## config.mk

```make
export PLATFORM = ihp-sg13g2
export DESIGN_NAME = keypad_entry_ctrl_flat
export DESIGN_NICKNAME = d
export VERILOG_FILES = /design/src/rtl/keypad_entry_ctrl_pkg.sv /design/src/rtl/keypad_entry_ctrl_if.sv /design/src/rtl/keypad_entry_ctrl_debounce.sv /design/src/rtl/keypad_entry_ctrl.sv /design/src/flat_wrapper.sv
export SDC_FILE = /design/constraint.sdc
export NUM_CORES = 1
export LEC_CHECK = 0
export BUFFER_PORTS_ARGS = -buffer_cell sg13g2_buf_4
export CAP_MARGIN = 20
export CORE_ASPECT_RATIO = 0.6
export CORE_UTILIZATION = 35
export CTS_CLUSTER_SIZE = 6
export DETAILED_ROUTE_END_ITERATION = 6
export GPL_ROUTABILITY_DRIVEN = 0
export GPL_TIMING_DRIVEN = 0
export REMOVE_ABC_BUFFERS = 1
export SYNTH_ARGS = -nofsm -noshare
export SYNTH_HDL_FRONTEND = slang
export SYNTH_HIERARCHICAL = 1
export SYNTH_SLANG_ARGS = --single-unit
```

## constraint.sdc

```tcl
create_clock -name clk -period 2.25 [get_ports clk]
set_clock_uncertainty 0.1 [all_clocks]
set_input_delay 0.1125 -clock clk [delete_from_list [all_inputs] [get_ports clk]]
set_output_delay 0.1125 -clock clk [all_outputs]
set_load 0.01 [all_outputs]
```

## src/rtl/keypad_entry_ctrl_pkg.sv

```systemverilog
// Shared encodings for the keypad entry controller: FSM states, key codes,
// ALU op codes and default sizing.
package keypad_entry_ctrl_pkg;

  typedef enum logic [1:0] {
    S_A    = 2'b00,
    S_B    = 2'b01,
    S_CALC = 2'b10,
    S_SHOW = 2'b11
  } state_t;

  localparam logic [3:0] KEY_ADD = 4'hA;
  localparam logic [3:0] KEY_SUB = 4'hB;
  localparam logic [3:0] KEY_MUL = 4'hC;
  localparam logic [3:0] KEY_DIV = 4'hD;
  localparam logic [3:0] KEY_CLR = 4'hE;
  localparam logic [3:0] KEY_EQ  = 4'hF;

  localparam logic [1:0] OP_ADD = 2'b00;
  localparam logic [1:0] OP_SUB = 2'b01;
  localparam logic [1:0] OP_MUL = 2'b10;
  localparam logic [1:0] OP_DIV = 2'b11;

  localparam int NDIGITS_DEFAULT  = 4;
  localparam int DEBOUNCE_DEFAULT = 20000;

  function automatic logic is_digit(input logic [3:0] k);
    return (k <= 4'd9);
  endfunction

  function automatic logic is_op(input logic [3:0] k);
    return (k >= KEY_ADD) && (k <= KEY_DIV);
  endfunction

  // Operator keys A..D are contiguous, so the op code is the offset from KEY_ADD.
  function automatic logic [1:0] key_to_op(input logic [3:0] k);
    logic [3:0] t;
    t = k - KEY_ADD;
    return t[1:0];
  endfunction

endpackage

```

## src/rtl/keypad_entry_ctrl_if.sv

```systemverilog
// Controller <-> arithmetic unit link carrying the operands and the
// start/done handshake.
interface keypad_entry_ctrl_if #(
  parameter int W = 16
);
  // Handshake: master raises calc_start for exactly one cycle with op_a/op_b/op_code
  // valid and holds them unchanged until the slave returns a one-cycle calc_done
  // pulse with calc_result valid in that same cycle; there is no backpressure.
  logic [W-1:0] op_a;
  logic [W-1:0] op_b;
  logic [1:0]   op_code;
  logic         calc_start;
  logic         calc_done;
  logic [W-1:0] calc_result;

  modport master (
    output op_a, op_b, op_code, calc_start,
    input  calc_done, calc_result
  );

  modport slave (
    input  op_a, op_b, op_code, calc_start,
    output calc_done, calc_result
  );
endinterface

```

## src/rtl/keypad_entry_ctrl_debounce.sv

```systemverilog
// Debounces the raw {key_valid,key_value} level and emits one key_event pulse
// per debounced press together with the stable key code.
module keypad_entry_ctrl_debounce #(
  parameter int DEBOUNCE = 20000
) (
  input  logic       clk,
  input  logic       reset_n,
  input  logic       key_valid,
  input  logic [3:0] key_value,
  output logic       key_event,
  output logic [3:0] key_code
);

  localparam int CW = (DEBOUNCE > 1) ? $clog2(DEBOUNCE) : 1;
  localparam logic [CW-1:0] CNT_MAX = CW'(DEBOUNCE - 1);

  logic [4:0]    sample_q;
  logic [4:0]    stable_q;
  logic [CW-1:0] cnt_q;
  logic          stable_valid_d;

  // Any change of the sampled pair restarts the count; the pair is committed
  // once it has been seen equal for DEBOUNCE consecutive samples.
  always_ff @(posedge clk) begin
    if (!reset_n) begin
      sample_q       <= '0;
      stable_q       <= '0;
      cnt_q          <= '0;
      stable_valid_d <= 1'b0;
      key_event      <= 1'b0;
    end else begin
      sample_q <= {key_valid, key_value};
      if ({key_valid, key_value} != sample_q) begin
        cnt_q <= '0;
      end else if (cnt_q != CNT_MAX) begin
        cnt_q <= cnt_q + 1'b1;
      end else begin
        stable_q <= sample_q;
      end
      stable_valid_d <= stable_q[4];
      key_event      <= stable_q[4] & ~stable_valid_d;
    end
  end

  assign key_code = stable_q[3:0];

endmodule

```

## src/rtl/keypad_entry_ctrl.sv

```systemverilog
// Turns debounced key presses into BCD operands and an operator, launches the
// arithmetic unit and takes its result back as the new operand A.
module keypad_entry_ctrl
  import keypad_entry_ctrl_pkg::*;
#(
  parameter int DEBOUNCE = DEBOUNCE_DEFAULT,
  parameter int NDIGITS  = NDIGITS_DEFAULT,
  localparam int W       = 4 * NDIGITS
) (
  input  logic                 clk,
  input  logic                 reset_n,
  input  logic [3:0]           key_value,
  input  logic                 key_valid,
  keypad_entry_ctrl_if.master  alu,
  output logic [W-1:0]         display,
  output logic                 busy,
  output logic                 key_event,
  output logic [1:0]           state
);

  localparam int CW = $clog2(NDIGITS + 1);
  localparam logic [CW-1:0] CNT_FULL = CW'(NDIGITS);

  state_t        state_q;
  logic [3:0]    key_code;
  logic [CW-1:0] count_q;
  logic          show_b_q;
  logic          digit_ok;
  logic          do_clear;

  keypad_entry_ctrl_debounce #(
    .DEBOUNCE (DEBOUNCE)
  ) u_debounce (
    .clk       (clk),
    .reset_n   (reset_n),
    .key_valid (key_valid),
    .key_value (key_value),
    .key_event (key_event),
    .key_code  (key_code)
  );

  function automatic logic [W-1:0] push_digit(input logic [W-1:0] v, input logic [3:0] d);
    return (v << 4) | W'(d);
  endfunction

  // A digit lands in the current operand unless it is a leading zero or the operand is full.
  assign digit_ok = is_digit(key_code) && (count_q != CNT_FULL) &&
                    !((count_q == '0) && (key_code == 4'd0));
  assign do_clear = key_event && (key_code == KEY_CLR) && (state_q != S_CALC);

  always_ff @(posedge clk) begin
    if (!reset_n) begin
      state_q        <= S_A;
      alu.op_a       <= '0;
      alu.op_b       <= '0;
      alu.op_code    <= OP_ADD;
      alu.calc_start <= 1'b0;
      count_q        <= '0;
      show_b_q       <= 1'b0;
    end else begin
      alu.calc_start <= 1'b0;
      if (do_clear) begin
        state_q     <= S_A;
        alu.op_a    <= '0;
        alu.op_b    <= '0;
        alu.op_code <= OP_ADD;
        count_q     <= '0;
        show_b_q    <= 1'b0;
      end else begin
        case (state_q)
          S_A: begin
            if (key_event) begin
              if (digit_ok) begin
                alu.op_a <= push_digit(alu.op_a, key_code);
                count_q  <= count_q + 1'b1;
              end else if (is_op(key_code)) begin
                alu.op_code <= key_to_op(key_code);
                alu.op_b    <= '0;
                count_q     <= '0;
                show_b_q    <= 1'b0;
                state_q     <= S_B;
              end
            end
          end
          S_B: begin
            if (key_event) begin
              if (digit_ok) begin
                alu.op_b <= push_digit(alu.op_b, key_code);
                count_q  <= count_q + 1'b1;
                show_b_q <= 1'b1;
              end else if (is_op(key_code)) begin
                alu.op_code <= key_to_op(key_code);
              end else if (key_code == KEY_EQ) begin
                alu.calc_start <= 1'b1;
                state_q        <= S_CALC;
              end
            end
          end
          S_CALC: begin
            // A done pulse overlapping the start pulse cannot belong to this request.
            if (alu.calc_done && !alu.calc_start) begin
              alu.op_a <= alu.calc_result;
              count_q  <= CNT_FULL;
              show_b_q <= 1'b0;
              state_q  <= S_SHOW;
            end
          end
          S_SHOW: begin
            if (key_event) begin
              if (is_digit(key_code)) begin
                alu.op_a <= W'(key_code);
                count_q  <= (key_code == 4'd0) ? CW'(0) : CW'(1);
                state_q  <= S_A;
              end else if (is_op(key_code)) begin
                alu.op_code <= key_to_op(key_code);
                alu.op_b    <= '0;
                count_q     <= '0;
                show_b_q    <= 1'b0;
                state_q     <= S_B;
              end
            end
          end
          default: state_q <= S_A;
        endcase
      end
    end
  end

  // Operands are untouched while calculating, so the display stays frozen there.
  assign display = show_b_q ? alu.op_b : alu.op_a;
  assign busy    = (state_q == S_CALC);
  assign state   = state_q;

endmodule
```

## src/flat_wrapper.sv

```systemverilog
// flat-port wrapper written by rule: the top's interface ports become plain ports
module keypad_entry_ctrl_flat import keypad_entry_ctrl_pkg::*;
#(
  parameter int DEBOUNCE = DEBOUNCE_DEFAULT,
  parameter int NDIGITS  = NDIGITS_DEFAULT,
  localparam int W       = 4 * NDIGITS
)
  (clk, reset_n, key_value, key_valid, display, busy, key_event, state, alu_op_a, alu_op_b, alu_op_code, alu_calc_start, alu_calc_done, alu_calc_result);
  keypad_entry_ctrl_if alu_i ();
  input  logic clk;
  input  logic reset_n;
  input  logic [3:0] key_value;
  input  logic key_valid;
  output logic [W-1:0] display;
  output logic busy;
  output logic key_event;
  output logic [1:0] state;
  output wire logic [$bits(alu_i.op_a)-1:0] alu_op_a;
  output wire logic [$bits(alu_i.op_b)-1:0] alu_op_b;
  output wire logic [$bits(alu_i.op_code)-1:0] alu_op_code;
  output wire logic [$bits(alu_i.calc_start)-1:0] alu_calc_start;
  input wire logic [$bits(alu_i.calc_done)-1:0] alu_calc_done;
  input wire logic [$bits(alu_i.calc_result)-1:0] alu_calc_result;
  assign alu_op_a = alu_i.op_a;
  assign alu_op_b = alu_i.op_b;
  assign alu_op_code = alu_i.op_code;
  assign alu_calc_start = alu_i.calc_start;
  assign alu_i.calc_done = alu_calc_done;
  assign alu_i.calc_result = alu_calc_result;
  keypad_entry_ctrl #(.DEBOUNCE(DEBOUNCE), .NDIGITS(NDIGITS)) u_core (.clk(clk), .reset_n(reset_n), .key_value(key_value), .key_valid(key_valid), .alu(alu_i), .display(display), .busy(busy), .key_event(key_event), .state(state));
endmodule
```

## ihp-sg13g2_excerpts/config.mk

```make
# Excerpt of ihp-sg13g2/config.mk
# The design's config.mk overrides what is set with ?=.
export DONT_USE_CELLS += \
sg13g2_lgcp_1 \
sg13g2_sighold \
sg13g2_slgcp_1 \
sg13g2_dfrbp_2
export IO_PLACER_V ?= Metal2
export IO_PLACER_H ?= Metal3
export MIN_ROUTING_LAYER    ?= Metal2
export MAX_ROUTING_LAYER    ?= Metal5
```

## ihp-sg13g2_excerpts/tech.lef

```lef
# Excerpt of ihp-sg13g2/lef/sg13g2_tech.lef
LAYER Metal2
  TYPE ROUTING ;
  DIRECTION VERTICAL ;
  PITCH 0.48 ;
  WIDTH 0.20 ;
END Metal2
LAYER Metal3
  TYPE ROUTING ;
  DIRECTION HORIZONTAL ;
  PITCH 0.42 ;
  WIDTH 0.20 ;
END Metal3
LAYER Metal4
  TYPE ROUTING ;
  DIRECTION VERTICAL ;
  PITCH 0.48 ;
  WIDTH 0.20 ;
END Metal4
LAYER Metal5
  TYPE ROUTING ;
  DIRECTION HORIZONTAL ;
  PITCH 0.42 ;
  WIDTH 0.20 ;
END Metal5
# Excerpt of ihp-sg13g2/lef/sg13g2_stdcell.lef
SITE CoreSite
  CLASS CORE ;
  SIZE 0.48 BY 3.78 ;
END CoreSite
```

## ihp-sg13g2_excerpts/setRC.tcl

```tcl
# Excerpt of ihp-sg13g2/setRC.tcl
# kohm/um and pF/um, for estimates until the routed wires are extracted.
set_layer_rc -layer Metal2 -resistance 2.53519E-03 -capacitance 1.69121E-04
set_layer_rc -layer Metal3 -resistance 1.54329E-03 -capacitance 1.82832E-04
set_layer_rc -layer Metal4 -resistance 6.31424E-04 -capacitance 1.66454E-04
set_layer_rc -layer Metal5 -resistance 6.84051E-04 -capacitance 8.57431E-05
set_wire_rc -signal -resistance 2.07259E-03 -capacitance 1.73072E-04
set_wire_rc -clock -resistance 2.48603E-03 -capacitance 1.44812E-04
```

## ihp-sg13g2_excerpts/cells.lib

```liberty
/* Parts of the Liberty data used for synthesis and timing (excerpt, values as in the source).
   Cells: for some kinds of gate, the type with the most instances after synthesis of run 1. It also
   covers part of the worst setup path after synthesis of run 1. Some of that path's arcs have their
   delay table, with only the index points near the path's slews and loads. Where several tables fit
   an arc's edges, the slowest sets its delay; tables that set no delay on this path are left out.
   Everything else is left out. */
/* ihp-sg13g2/lib/sg13g2_stdcell_typ_1p20V_25C.lib */
library (sg13g2_stdcell_typ_1p20V_25C) {
  delay_model : table_lookup;
  capacitive_load_unit (1,pf);
  leakage_power_unit : "1pW";
  time_unit : "1ns";
  voltage_unit : "1V";
  nom_temperature : 25;
  nom_voltage : 1.2;
  operating_conditions (sg13g2_stdcell_typ_1p20V_25C) {
    process : 1;
    temperature : 25;
    voltage : 1.2;
  }
  lu_table_template (TIMING_DELAY_7x7ds1) {
    variable_1 : input_net_transition;
    variable_2 : total_output_net_capacitance;
  }
  cell (sg13g2_a22oi_1) {
    area : 10.8486;
    pin (Y) {
      direction : "output";
      function : "!((A1*A2)+(B1*B2))";
      timing () {
        related_pin : "A2";
        timing_sense : negative_unate;
        timing_type : combinational;
        when : "(A1 * B1)";
        cell_fall (TIMING_DELAY_7x7ds1) {
          index_1 ("0.0186, 0.0966, 0.174");
          index_2 ("0.001, 0.0234, 0.039");
          values ( \
            "0.0483823, 0.143352, 0.207556", \
            "0.0785711, 0.180684, 0.24529", \
            "0.0991092, 0.213344, 0.280313" \
          );
        }
      }
    }
    pin (A1) {
      direction : "input";
      capacitance : 0.00310361;
      rise_capacitance : 0.00308057;
      fall_capacitance : 0.00312665;
    }
    pin (A2) {
      direction : "input";
      capacitance : 0.00309569;
      rise_capacitance : 0.00314706;
      fall_capacitance : 0.00304433;
    }
    pin (B1) {
      direction : "input";
      capacitance : 0.00303787;
      rise_capacitance : 0.00317505;
      fall_capacitance : 0.0029007;
    }
    pin (B2) {
      direction : "input";
      capacitance : 0.00301539;
      rise_capacitance : 0.00307879;
      fall_capacitance : 0.002952;
    }
  }
  cell (sg13g2_and2_1) {
    area : 9.072;
    cell_leakage_power : 137.61;
    pin (X) {
      direction : "output";
      function : "(A*B)";
    }
    pin (A) {
      direction : "input";
      capacitance : 0.00254256;
      rise_capacitance : 0.00254437;
      fall_capacitance : 0.00254074;
    }
    pin (B) {
      direction : "input";
      capacitance : 0.00253612;
      rise_capacitance : 0.0025895;
      fall_capacitance : 0.00248274;
    }
  }
  cell (sg13g2_and4_1) {
    area : 14.5152;
    pin (X) {
      direction : "output";
      function : "(A*B*C*D)";
      timing () {
        related_pin : "C";
        timing_sense : positive_unate;
        timing_type : combinational;
        cell_rise (TIMING_DELAY_7x7ds1) {
          index_1 ("0.174, 0.3294");
          index_2 ("0.001, 0.0234");
          values ( \
            "0.185561, 0.270213", \
            "0.219531, 0.307341" \
          );
        }
      }
    }
    pin (A) {
      direction : "input";
      capacitance : 0.00236977;
      rise_capacitance : 0.0023564;
      fall_capacitance : 0.00238314;
    }
    pin (B) {
      direction : "input";
      capacitance : 0.00249579;
      rise_capacitance : 0.00253026;
      fall_capacitance : 0.00246131;
    }
    pin (C) {
      direction : "input";
      capacitance : 0.00249119;
      rise_capacitance : 0.00253497;
      fall_capacitance : 0.00244741;
    }
    pin (D) {
      direction : "input";
      capacitance : 0.00249915;
      rise_capacitance : 0.00255237;
      fall_capacitance : 0.00244592;
    }
  }
  cell (sg13g2_buf_1) {
    area : 7.2576;
    pin (X) {
      direction : "output";
      function : "A";
      timing () {
        related_pin : "A";
        timing_sense : positive_unate;
        timing_type : combinational;
        cell_fall (TIMING_DELAY_7x7ds1) {
          index_1 ("0.0186, 0.0966, 0.174");
          index_2 ("0.001, 0.0234");
          values ( \
            "0.0526983, 0.107891", \
            "0.0854813, 0.142136", \
            "0.105421, 0.163464" \
          );
        }
      }
    }
    pin (A) {
      direction : "input";
      capacitance : 0.00226339;
      rise_capacitance : 0.00229273;
      fall_capacitance : 0.00223405;
    }
  }
  cell (sg13g2_dfrbpq_1) {
    area : 48.9888;
    cell_leakage_power : 510.516;
    pin (Q) {
      direction : "output";
      function : "IQ";
      timing () {
        related_pin : "CLK";
        timing_sense : non_unate;
        timing_type : rising_edge;
        cell_fall (TIMING_DELAY_7x7ds1) {
          index_1 ("0.0186, 0.0966");
          index_2 ("0.001, 0.0234");
          values ( \
            "0.154285, 0.209118", \
            "0.191894, 0.246853" \
          );
        }
      }
    }
    pin (CLK) {
      direction : "input";
      capacitance : 0.00276968;
      rise_capacitance : 0.00296935;
      fall_capacitance : 0.00253673;
    }
    pin (D) {
      direction : "input";
      capacitance : 0.00141962;
      rise_capacitance : 0.00140953;
      fall_capacitance : 0.00142972;
    }
    pin (RESET_B) {
      direction : "input";
      capacitance : 0.00508666;
      rise_capacitance : 0.00509659;
      fall_capacitance : 0.00507838;
    }
    ff (IQ,IQN) {
      clear : "RESET_B'";
      clocked_on : "CLK";
      next_state : "D";
    }
  }
  cell (sg13g2_mux2_1) {
    area : 18.144;
    cell_leakage_power : 246.339;
    pin (X) {
      direction : "output";
      function : "(!S*A0)+(S*A1)";
    }
    pin (A0) {
      direction : "input";
      capacitance : 0.00278055;
      rise_capacitance : 0.00282301;
      fall_capacitance : 0.00273808;
    }
    pin (A1) {
      direction : "input";
      capacitance : 0.00288461;
      rise_capacitance : 0.0029269;
      fall_capacitance : 0.00284232;
    }
    pin (S) {
      direction : "input";
      capacitance : 0.00505031;
      rise_capacitance : 0.00509659;
      fall_capacitance : 0.00500403;
    }
  }
  cell (sg13g2_nand3_1) {
    area : 9.072;
    cell_leakage_power : 87.1848;
    pin (Y) {
      direction : "output";
      function : "!(A*B*C)";
    }
    pin (A) {
      direction : "input";
      capacitance : 0.00287977;
      rise_capacitance : 0.00291574;
      fall_capacitance : 0.0028438;
    }
    pin (B) {
      direction : "input";
      capacitance : 0.00300949;
      rise_capacitance : 0.00311491;
      fall_capacitance : 0.00290407;
    }
    pin (C) {
      direction : "input";
      capacitance : 0.00297917;
      rise_capacitance : 0.00310025;
      fall_capacitance : 0.00285809;
    }
  }
  cell (sg13g2_o21ai_1) {
    area : 9.072;
    cell_leakage_power : 126.64;
    pin (Y) {
      direction : "output";
      function : "!((A1+A2)*B1)";
      timing () {
        related_pin : "A1";
        timing_sense : negative_unate;
        timing_type : combinational;
        cell_rise (TIMING_DELAY_7x7ds1) {
          index_1 ("0.0186, 0.0966, 0.174");
          index_2 ("0.001, 0.0234");
          values ( \
            "0.0668415, 0.223627", \
            "0.0953483, 0.256032", \
            "0.113884, 0.283765" \
          );
        }
      }
    }
    pin (A1) {
      direction : "input";
      capacitance : 0.00337155;
      rise_capacitance : 0.00346418;
      fall_capacitance : 0.00327892;
    }
    pin (A2) {
      direction : "input";
      capacitance : 0.0033406;
      rise_capacitance : 0.00352754;
      fall_capacitance : 0.00315366;
    }
    pin (B1) {
      direction : "input";
      capacitance : 0.00320963;
      rise_capacitance : 0.00329962;
      fall_capacitance : 0.00311964;
    }
  }
  cell (sg13g2_or2_1) {
    area : 9.072;
    pin (X) {
      direction : "output";
      function : "(A+B)";
      timing () {
        related_pin : "A";
        timing_sense : positive_unate;
        timing_type : combinational;
        cell_fall (TIMING_DELAY_7x7ds1) {
          index_1 ("0.0186, 0.0966");
          index_2 ("0.001, 0.0234");
          values ( \
            "0.0927283, 0.157376", \
            "0.122088, 0.187558" \
          );
        }
      }
    }
    pin (A) {
      direction : "input";
      capacitance : 0.00246875;
      rise_capacitance : 0.0024593;
      fall_capacitance : 0.00247819;
    }
    pin (B) {
      direction : "input";
      capacitance : 0.00229712;
      rise_capacitance : 0.00234896;
      fall_capacitance : 0.00224527;
    }
  }
}
```

# [Cells and area after synthesis of run 1, for the excerpt's cell types]
[synth_cell_usage] cell="dfrbpq_1" n=68 area_um2=3331.2
[synth_cell_usage] cell="mux2_1" n=27 area_um2=489.9
[synth_cell_usage] cell="o21ai_1" n=27 area_um2=244.9
[synth_cell_usage] cell="nand3_1" n=26 area_um2=235.9
[synth_cell_usage] cell="and2_1" n=21 area_um2=190.5
[synth_cell_usage] cell="buf_1" n=20 area_um2=145.2
[synth_cell_usage] cell="a22oi_1" n=9 area_um2=97.6
[synth_cell_usage] cell="and4_1" n=6 area_um2=87.1
[synth_cell_usage] cell="or2_1" n=6 area_um2=54.4
[synth_cell_usage] cell="other types (28)" n=196 area_um2=2115.6
[synth_cell_usage] cell="total" n=406 area_um2=6992.4

# [Slew, load and delay along the worst setup path after synthesis of run 1]
# Ideal clock, no wire load.
[synth_launch] kind="reg2reg" launch_clock_arrival_ns=0.0000
[synth_arcs] cell="dfrbpq_1" arc="CLK -> Q" edge_in_out="rise -> fall" in_slew_ns=0.0000 fanout=2 load_pF=0.0048 arc_delay_ns=0.1546 t_out_ns=0.1546
[synth_arcs] cell="buf_1" arc="A -> X" edge_in_out="fall -> fall" in_slew_ns=0.0253 fanout=1 load_pF=0.0084 arc_delay_ns=0.0738 t_out_ns=0.2284
[synth_arcs] cell="buf_8" arc="A -> X" edge_in_out="fall -> fall" in_slew_ns=0.0362 fanout=8 load_pF=0.0287 arc_delay_ns=0.0812 t_out_ns=0.3096
[synth_arcs] cell="o21ai_1" arc="A1 -> Y" edge_in_out="fall -> rise" in_slew_ns=0.0268 fanout=8 load_pF=0.0229 arc_delay_ns=0.2235 t_out_ns=0.5331
[synth_arcs] cell="and4_1" arc="C -> X" edge_in_out="rise -> rise" in_slew_ns=0.2576 fanout=1 load_pF=0.0032 arc_delay_ns=0.2121 t_out_ns=0.7452
[synth_arcs] cell="a22oi_1" arc="A2 -> Y" edge_in_out="rise -> fall" in_slew_ns=0.0428 fanout=1 load_pF=0.0036 arc_delay_ns=0.0688 t_out_ns=0.8140
[synth_arcs] cell="buf_4" arc="A -> X" edge_in_out="fall -> fall" in_slew_ns=0.0563 fanout=5 load_pF=0.0302 arc_delay_ns=0.1009 t_out_ns=0.9149
[synth_arcs] cell="buf_8" arc="A -> X" edge_in_out="fall -> fall" in_slew_ns=0.0387 fanout=10 load_pF=0.0228 arc_delay_ns=0.0803 t_out_ns=0.9953
[synth_arcs] cell="or2_1" arc="A -> X" edge_in_out="fall -> fall" in_slew_ns=0.0248 fanout=1 load_pF=0.0060 arc_delay_ns=0.1095 t_out_ns=1.1048
[synth_arcs] cell="a21oi_2" arc="A2 -> Y" edge_in_out="fall -> rise" in_slew_ns=0.0372 fanout=1 load_pF=0.0014 arc_delay_ns=0.0588 t_out_ns=1.1635
[synth_capture] t_arrival_ns=1.1635 required_ns=2.0252 path_slack_ns=0.8616

==> impl_metrics.json, run 1 <==
{
  "drv_cap": 0,
  "postCtsSetupBuffers": 0,
  "antenna_cells": 0,
  "die_x_um": 217,
  "worstMarginPinSlew_ns": 0.480,
  "cts_buffers": 17,
  "die-area_mm2": 0.0314,
  "end_kind": "register",
  "fin_crit_sh_pct": 90.2,
  "metal3_length_um": 7270,
  "rows": 28,
  "fmax_ghz": 0.493,
  "grt_max_degree": 17,
  "p_leak_nw": 668,
  "final_cell_count_no_fill": 604,
  "criticalPathCategory": "register to register",
  "synth_cell_type_count": 37,
  "coreArea_mm2": 0.0193,
  "antenna_found_initial": 0,
  "place.port_buffers": 78,
  "routed_wl_um": 16000,
  "cp_data_required_time_ns": 2.31,
  "wl_per_cell_um": 26.5,
  "nWellTaps": 0,
  "clock_sinks": 68,
  "ff2ff_setup_slack_ns": 0.22,
  "root_buffer": "buf_8",
  "die_h_um": 144,
  "viasPerCell": 5.80,
  "final_net_count": 618,
  "critPathSlowestCell": "dfrbpq_1",
  "area_delta_synth_final_pct": 37.9,
  "r2r_cells": 12,
  "crit_fanout": 8,
  "slew_headroom_pct": 80.9,
  "cts_max_path_buffers": 2,
  "drv_fanout": 1,
  "yosysMostFrequentCell": "dfrbpq_1",
  "synth_seq_cells": 68,
  "synthTopCellsByCount": "68 x dfrbpq_1, 27 x mux2_1, 27 x o21ai_1, 26 x nand3_1, 24 x nand4_1",
  "ir_worst_vdd_mv": 5.46,
  "drt_pass1_iterations": 4,
  "fin_util_pct": 50.1,
  "hold_path.class": "primary input to register",
  "dr_wl_metal4_um": 341,
  "ios": 79,
  "grt_pass1_vias": 3654,
  "reg2reg_to": "u_core/alu.op_b[4]",
  "drt_iter0_drc": 206,
  "min_from": "alu_calc_result[4]",
  "violations": "fanout limit",
  "design_area_mm2": 0.00964,
  "cpLargestDelayFamily": "buffers and inverters",
  "seqPwrFrac_pct": 50.2,
  "yosysTopAreaCellShare_pct": 47.6,
  "hold_viol": 0,
  "power_density_mw_per_mm2": 340,
  "p_clk_share_pct": 46.8,
  "cp.arrival_ns": 2.09,
  "tns_ns": 0,
  "rsz0062_at_grt": "no",
  "place_area_mm2": 0.00851,
  "yosys_warnings": 5,
  "synth-main-ff-cell": "dfrbpq_1",
  "switching_power_w": 0.000505,
  "dpl.cell_count": 556,
  "clkTransAtPathRegs_ns": 0.03,
  "netlist_top_cells_area": "dfrbpq_1 48%, mux2_1 7.0%, nand4_1 3.7%, o21ai_1 3.5%, nand3_1 3.4%",
  "fill_cells": 1100,
  "cts_tree": "done",
  "crit_chain": "buf_1 -> inv_1 -> nor2_2 -> buf_1 -> buf_2 -> nand4_1 -> buf_1 -> buf_1 -> and2_1 -> buf_2 -> buf_2 -> o21ai_1",
  "wl_metal2_um": 8330,
  "period_minus_slack_ns": 2.03,
  "start_util_pct": 36.3,
  "grt_usage_pct": 6.90,
  "avgSynthCellArea_um2": 17.2,
  "crit_top_cell": "buf_1",
  "ys_seq_area_share_pct": 47.6,
  "status": "finished with violations",
  "grt_overflow_total": 0,
  "layout-drive-gt1-share_pct": 19.5,
  "path_buf_inv": 8,
  "slowest_delay_ns": 0.19,
  "swShare_pct": 15.4,
  "setup_viol": 0,
  "h-tree-depth": 4,
  "clock_latency_ns": 0.30,
  "maxSlewViolCount": 0,
  "ant_nets": 0,
  "min_delay_path_depth": 4,
  "pwr-share-comb_pct": 3.0,
  "yosys.area.top_type": "dfrbpq_1",
  "crit_path_start_kind": "register",
  "p_int_w": 0.00277,
  "synthesis.area_mm2": 0.00699,
  "min_to": "u_core/alu.op_a[4]",
  "grt_pass1_wl_um": 24900,
  "drc": 0,
  "syn_inst": 406,
  "place.detailed.hpwl_um": 12400,
  "vias": 3503,
  "r2r-start": "u_core/state[0]"
}
## cells in the final DEF (no fill, tap or decap), types with 2 or more instances in the layout
cell / synthesis / layout
nand3b_1: 2 / 2
nand3_1: 26 / 26
o21ai_1: 27 / 27
a221oi_1: 9 / 9
a22oi_1: 9 / 9
buf_2: 6 / 4
a21oi_1: 19 / 19
nor2_2: 2 / 2
inv_1: 10 / 22
buf_4: 2 / 78
a21oi_2: 2 / 2
and2_1: 21 / 21
nor3_2: 9 / 9
or2_1: 6 / 6
xnor2_1: 8 / 8
nor2b_1: 10 / 10
nor2_1: 21 / 21
xor2_1: 7 / 7
mux2_1: 27 / 27
dlygate4sd3_1: 0 / 19
tiehi: 2 / 68
nand2b_1: 7 / 7
nand2_1: 22 / 22
dfrbpq_1: 68 / 68
buf_1: 20 / 37
nor4_1: 6 / 6
nor4_2: 3 / 3
and4_1: 6 / 6
nand4_1: 24 / 24
nor3_1: 10 / 10
a21o_1: 2 / 2
buf_16: 0 / 16
## state kept, by name, indices dropped and copies added (netlist names)
register,flops
u_core/alu.op_a,16
u_core/alu.op_b,16
u_core/u_debounce/cnt_q,15
u_core/u_debounce/sample_q,5
u_core/u_debounce/stable_q,5
u_core/count_q,3
u_core/alu.op_code,2
u_core/state,2
u_core/alu.calc_start,1
u_core/show_b_q,1
u_core/u_debounce/key_event,1
u_core/u_debounce/stable_valid_d,1
## worst max-delay path by stage
stage,slack [ns],to,from,depth (start not counted)
finish,0.22,u_core/alu.op_b[4],u_core/state[0],12
global route,0.06,u_core/alu.op_b[4],u_core/state[0],12
CTS,0.05,u_core/alu.op_b[9],u_core/state[0],12
detailed placement,0.08,u_core/alu.op_b[9],u_core/state[0],12
global placement,-0.22,u_core/alu.op_b[9],u_core/state[0],5
floorplan,0.43,u_core/alu.op_b[0],u_core/state[0],5
## stage by stage
stage          power [W]  worst slack [ns]  hold slack (ns)
3_5_place_dp     0.00173            0.0816            0.118
3_3_place_gp     0.00173            -0.220            0.118
6_report         0.00328             0.220           0.0253
2_1_floorplan    0.00170             0.431           0.0990
4_1_cts          0.00330            0.0488          0.00999
5_1_grt          0.00337            0.0589           0.0177
## cells by family after synthesis
logic type | Yosys count | share of synthesized area [%]
and+or+nand+nor | 181 | 25.6
AOI/OAI and AO/OA | 68 | 10.0
DFF | 68 | 47.6
buffers and inverters | 45 | 6.41
muxes | 27 | 7.01
xor gates and xnor gates | 15 | 3.11
other | 2 | 0.208
## worst min-delay path, cell delays in order
cell	delay (ns)
buf_4	0.06
a22oi_1	0.06
or2_1	0.08
a21oi_1	0.06
## routing by layer
metal | share of wire (%) | global-route usage [%] | vias up
Metal5 | 0.43 | 0.0549 | -
Metal1 | - | - | 1825
Metal4 | 2.1 | 0.0562 | 7
Metal3 | 45 | 11.6 | 74
Metal2 | 52 | 16.4 | 1597
## layout make-up
cell class	count	area (um2)	area share, %
multi-input combinational	291	3200	33.2
sequential	68	3330	34.6
clock inverter	12	65.3	0.678
inverter	10	54.4	0.565
clock buffer	17	749	7.77
timing repair buffer	138	1750	18.1
tie	68	494	5.12
## power by group through the flow
stage               combinational [W]  sequential (W)  clock, W
floorplan                   0.0000355         0.00166         0
global placement            0.0000675         0.00166         0
detailed placement          0.0000737         0.00166         0
CTS                         0.0000947         0.00165   0.00156
global route                 0.000108         0.00165   0.00162
finish                      0.0000978         0.00165   0.00153
## what timing repair did
| item | 4_1_cts | 5_1_grt |
|---|---|---|
| hold buffers | 19 | 0 |
| hold endpoints to repair | 18 | 0 |
| setup endpoints to repair | 0 | 8 |
| gates resized for setup | 0 | 4 |
(Power assumes the default switching activity.)
==> inputs of run 2 (changes only) <==
--- a/config.mk
+++ b/config.mk
@@ -16,5 +16,5 @@
 export REMOVE_ABC_BUFFERS = 1
 export SYNTH_ARGS = -nofsm -noshare
 export SYNTH_HDL_FRONTEND = slang
-export SYNTH_HIERARCHICAL = 1
 export SYNTH_SLANG_ARGS = --single-unit
+export TNS_END_PERCENT = 50
==> run 2 against run 1 <==
The flow still finishes with violations (fanout limit). Routed wire length down 3.2%. Total power down 1.2%. Global-route usage up 0.13 points. Count of clock-buffer cells in the layout unchanged. Core utilization down 0.86 points. Combinational power down 27%. Largest power group unchanged.
==> impl_metrics.json, run 2 <==
{
  "clock_latency_ns": 0.29,
  "hold_viol": 0,
  "crit_path_start_kind": "register",
  "fin_util_pct": 49.2,
  "yosys_warnings": 1,
  "slew_headroom_pct": 85.1,
  "drt_pass1_iterations": 4,
  "clkTransAtPathRegs_ns": 0.03,
  "synthesis.area_mm2": 0.00673,
  "h-tree-depth": 4,
  "antenna_cells": 0,
  "largest_registers": "u_core.alu.op_a: 16 flops, u_core.alu.op_b: 16 flops, u_core.u_debounce.cnt_q: 15 flops",
  "wl_per_cell_um": 25.6,
  "routed_wl_um": 15500,
  "fmax_ghz": 0.481,
  "netlist_top_cells_area": "dfrbpq_1 50%, o21ai_1 6.9%, mux2_1 5.4%, nand2_1 4.2%, or3_1 3.2%",
  "criticalPathCategory": "register to register",
  "coreArea_mm2": 0.0189,
  "seqPwrFrac_pct": 50.7,
  "die_h_um": 142,
  "grt_pass1_wl_um": 24000,
  "place.port_buffers": 78,
  "p_clk_share_pct": 47.1,
  "layout-drive-gt1-share_pct": 16.0,
  "reg2reg_to": "u_core.alu.op_a[0]",
  "p_leak_nw": 662,
  "ff2ff_setup_slack_ns": 0.17,
  "ys_seq_area_share_pct": 49.5,
  "vias": 3382,
  "drc": 0,
  "synth_seq_cells": 68,
  "ir_worst_vdd_mv": 6.63,
  "p_int_w": 0.00275,
  "swShare_pct": 15.0,
  "clock_sinks": 68,
  "final_common_cell": "buf_4",
  "yosys.area.top_type": "dfrbpq_1",
  "synth_cell_type_count": 29,
  "synthTopCellsByCount": "68 x dfrbpq_1, 51 x o21ai_1, 39 x nand2_1, 31 x inv_1, 24 x nor2_1",
  "hold_path.class": "primary input to register",
  "fin_hold_ws_ns": 0.0203,
  "antenna_found_initial": 0,
  "drt_iter0_drc": 155,
  "rsz0062_at_grt": "no",
  "pwr-share-comb_pct": 2.2,
  "cp.arrival_ns": 2.15,
  "area_delta_synth_final_pct": 38.2,
  "ios": 79,
  "power_w": 0.00324,
  "drv_cap": 0,
  "fin_crit_sh_pct": 92.5,
  "period_minus_slack_ns": 2.08,
  "layout_common_cells": "78 x buf_4, 68 x dfrbpq_1, 68 x tiehi",
  "place.detailed.hpwl_um": 12200,
  "critPathLaunch": "u_core.state[1]",
  "power_density_mw_per_mm2": 348,
  "cp_data_required_time_ns": 2.32,
  "cts_max_path_buffers": 2,
  "violations": "fanout limit",
  "rows": 28,
  "dp_slack_ns": 0.254,
  "die_x_um": 214,
  "status": "finished with violations",
  "final_net_count": 619,
  "end_kind": "register",
  "die-area_mm2": 0.0305,
  "r2r_cells": 10,
  "ctsResizeCount": 0,
  "start_util_pct": 35.6,
  "crit_fanout": 8,
  "grt_usage_pct": 7.03,
  "grt_max_degree": 17,
  "tns_ns": 0,
  "cts_buffers": 17,
  "worstMarginPinSlew_ns": 0.374,
  "grt_pass1_vias": 3614,
  "viasPerCell": 5.59,
  "fill_cells": 1092,
  "r2r-start": "u_core.state[1]",
  "cp-endpoint": "u_core.alu.op_a[0]",
  "drv_fanout": 1,
  "yosysTopAreaCellShare_pct": 49.5,
  "yosysMostFrequentCell": "dfrbpq_1",
  "grt_overflow_total": 0,
  "ant_nets": 0,
  "switching_power_w": 0.000486,
  "maxSlewViolCount": 0,
  "fin_ws_ns": 0.169,
  "cts_tree": "done",
  "avgSynthCellArea_um2": 16.4,
  "root_buffer": "buf_8",
  "setup_viol": 0,
  "synth-main-ff-cell": "dfrbpq_1",
  "syn_inst": 410,
  "nWellTaps": 0
}
-- run 2: cell count changes after synthesis, moves of 16 or more --
cell	delta
or3_1	+16
nand4_1	-17
o21ai_1	+24
inv_1	+21
nand2_1	+17
-- run 2: per-layer routing --
layer	wire [um]	part of all wire (%)	track usage (%)	vias up
Metal1	-	-	-	1779
Metal4	222	1.4	0	6
Metal5	59	0.38	0	-
Metal2	7870	51	15.8	1531
Metal3	7360	47	12.6	66
-- run 2: power groups by stage --
| stage | Sequential (W) | Combinational, W | Clock (W) |
|---|---|---|---|
| after detailed placement | 0.00166 | 0.0000610 | 0 |
| after CTS | 0.00164 | 0.0000689 | 0.00155 |
| after global routing | 0.00164 | 0.0000792 | 0.00160 |
| after global placement | 0.00166 | 0.0000568 | 0 |
| final | 0.00164 | 0.0000711 | 0.00153 |
| after floorplan | 0.00166 | 0.0000259 | 0 |
-- run 2: how the worst min path moves through the flow --
| stage | start | to | cells past startpoint |
|---|---|---|---|
| 2_1_floorplan | key_value[0] | u_core.u_debounce.sample_q[0] | 1 |
| 3_3_place_gp | u_core.u_debounce.stable_valid_d | u_core.u_debounce.key_event | 1 |
| 3_5_place_dp | u_core.u_debounce.stable_valid_d | u_core.u_debounce.key_event | 1 |
| 4_1_cts | alu_calc_result[4] | u_core.alu.op_a[4] | 4 |
| 5_1_grt | alu_calc_result[15] | u_core.alu.op_a[15] | 4 |
| 6_report | alu_calc_result[15] | u_core.alu.op_a[15] | 4 |
-- run 2: logic make-up after synthesis --
group                  after synthesis  share of synthesized area [%]
AO/OA/AOI/OAI                       96                           13.8
XOR/XNOR                            17                           3.67
buffers and inverters               57                           6.50
multiplexers                        20                           5.39
AND/OR/NAND/NOR                    151                           21.0
other                                1                          0.108
flip-flops                          68                           49.5
-- run 2: worst max-delay path, stage by stage (launching register included) --
cell and delay (ns):
dfrbpq_1 0.23, buf_1 0.20, nand2b_1 0.22, inv_1 0.06, buf_1 0.13, buf_1 0.21
a221oi_1 0.14, buf_1 0.20, buf_1 0.18, o21ai_1 0.13, and3_1 0.14
-- run 2: per-stage QoR --
stage               cells  cell area [um2]
CTS                   605             9300
finish                605             9300
global placement      529             8080
floorplan             451             6950
global route          605             9300
detailed placement    569             8370
-- run 2: layout make-up --
class / instances / area, um2 / share of cell area (%)
clock inverters: 12 / 65.3 / 0.702
multi-input cells: 284 / 2950 / 31.8
tie cells: 68 / 494 / 5.31
clock buffers: 17 / 749 / 8.06
repair buffers: 125 / 1540 / 16.5
flip-flops and latches: 68 / 3330 / 35.8
inverters: 31 / 169 / 1.81
-- run 2: repair_timing --
action / 4_1_cts / 5_1_grt
hold buffers: 7 / 0
setup buffers: 0 / 0
endpoints found under the hold margin: 7 / 0
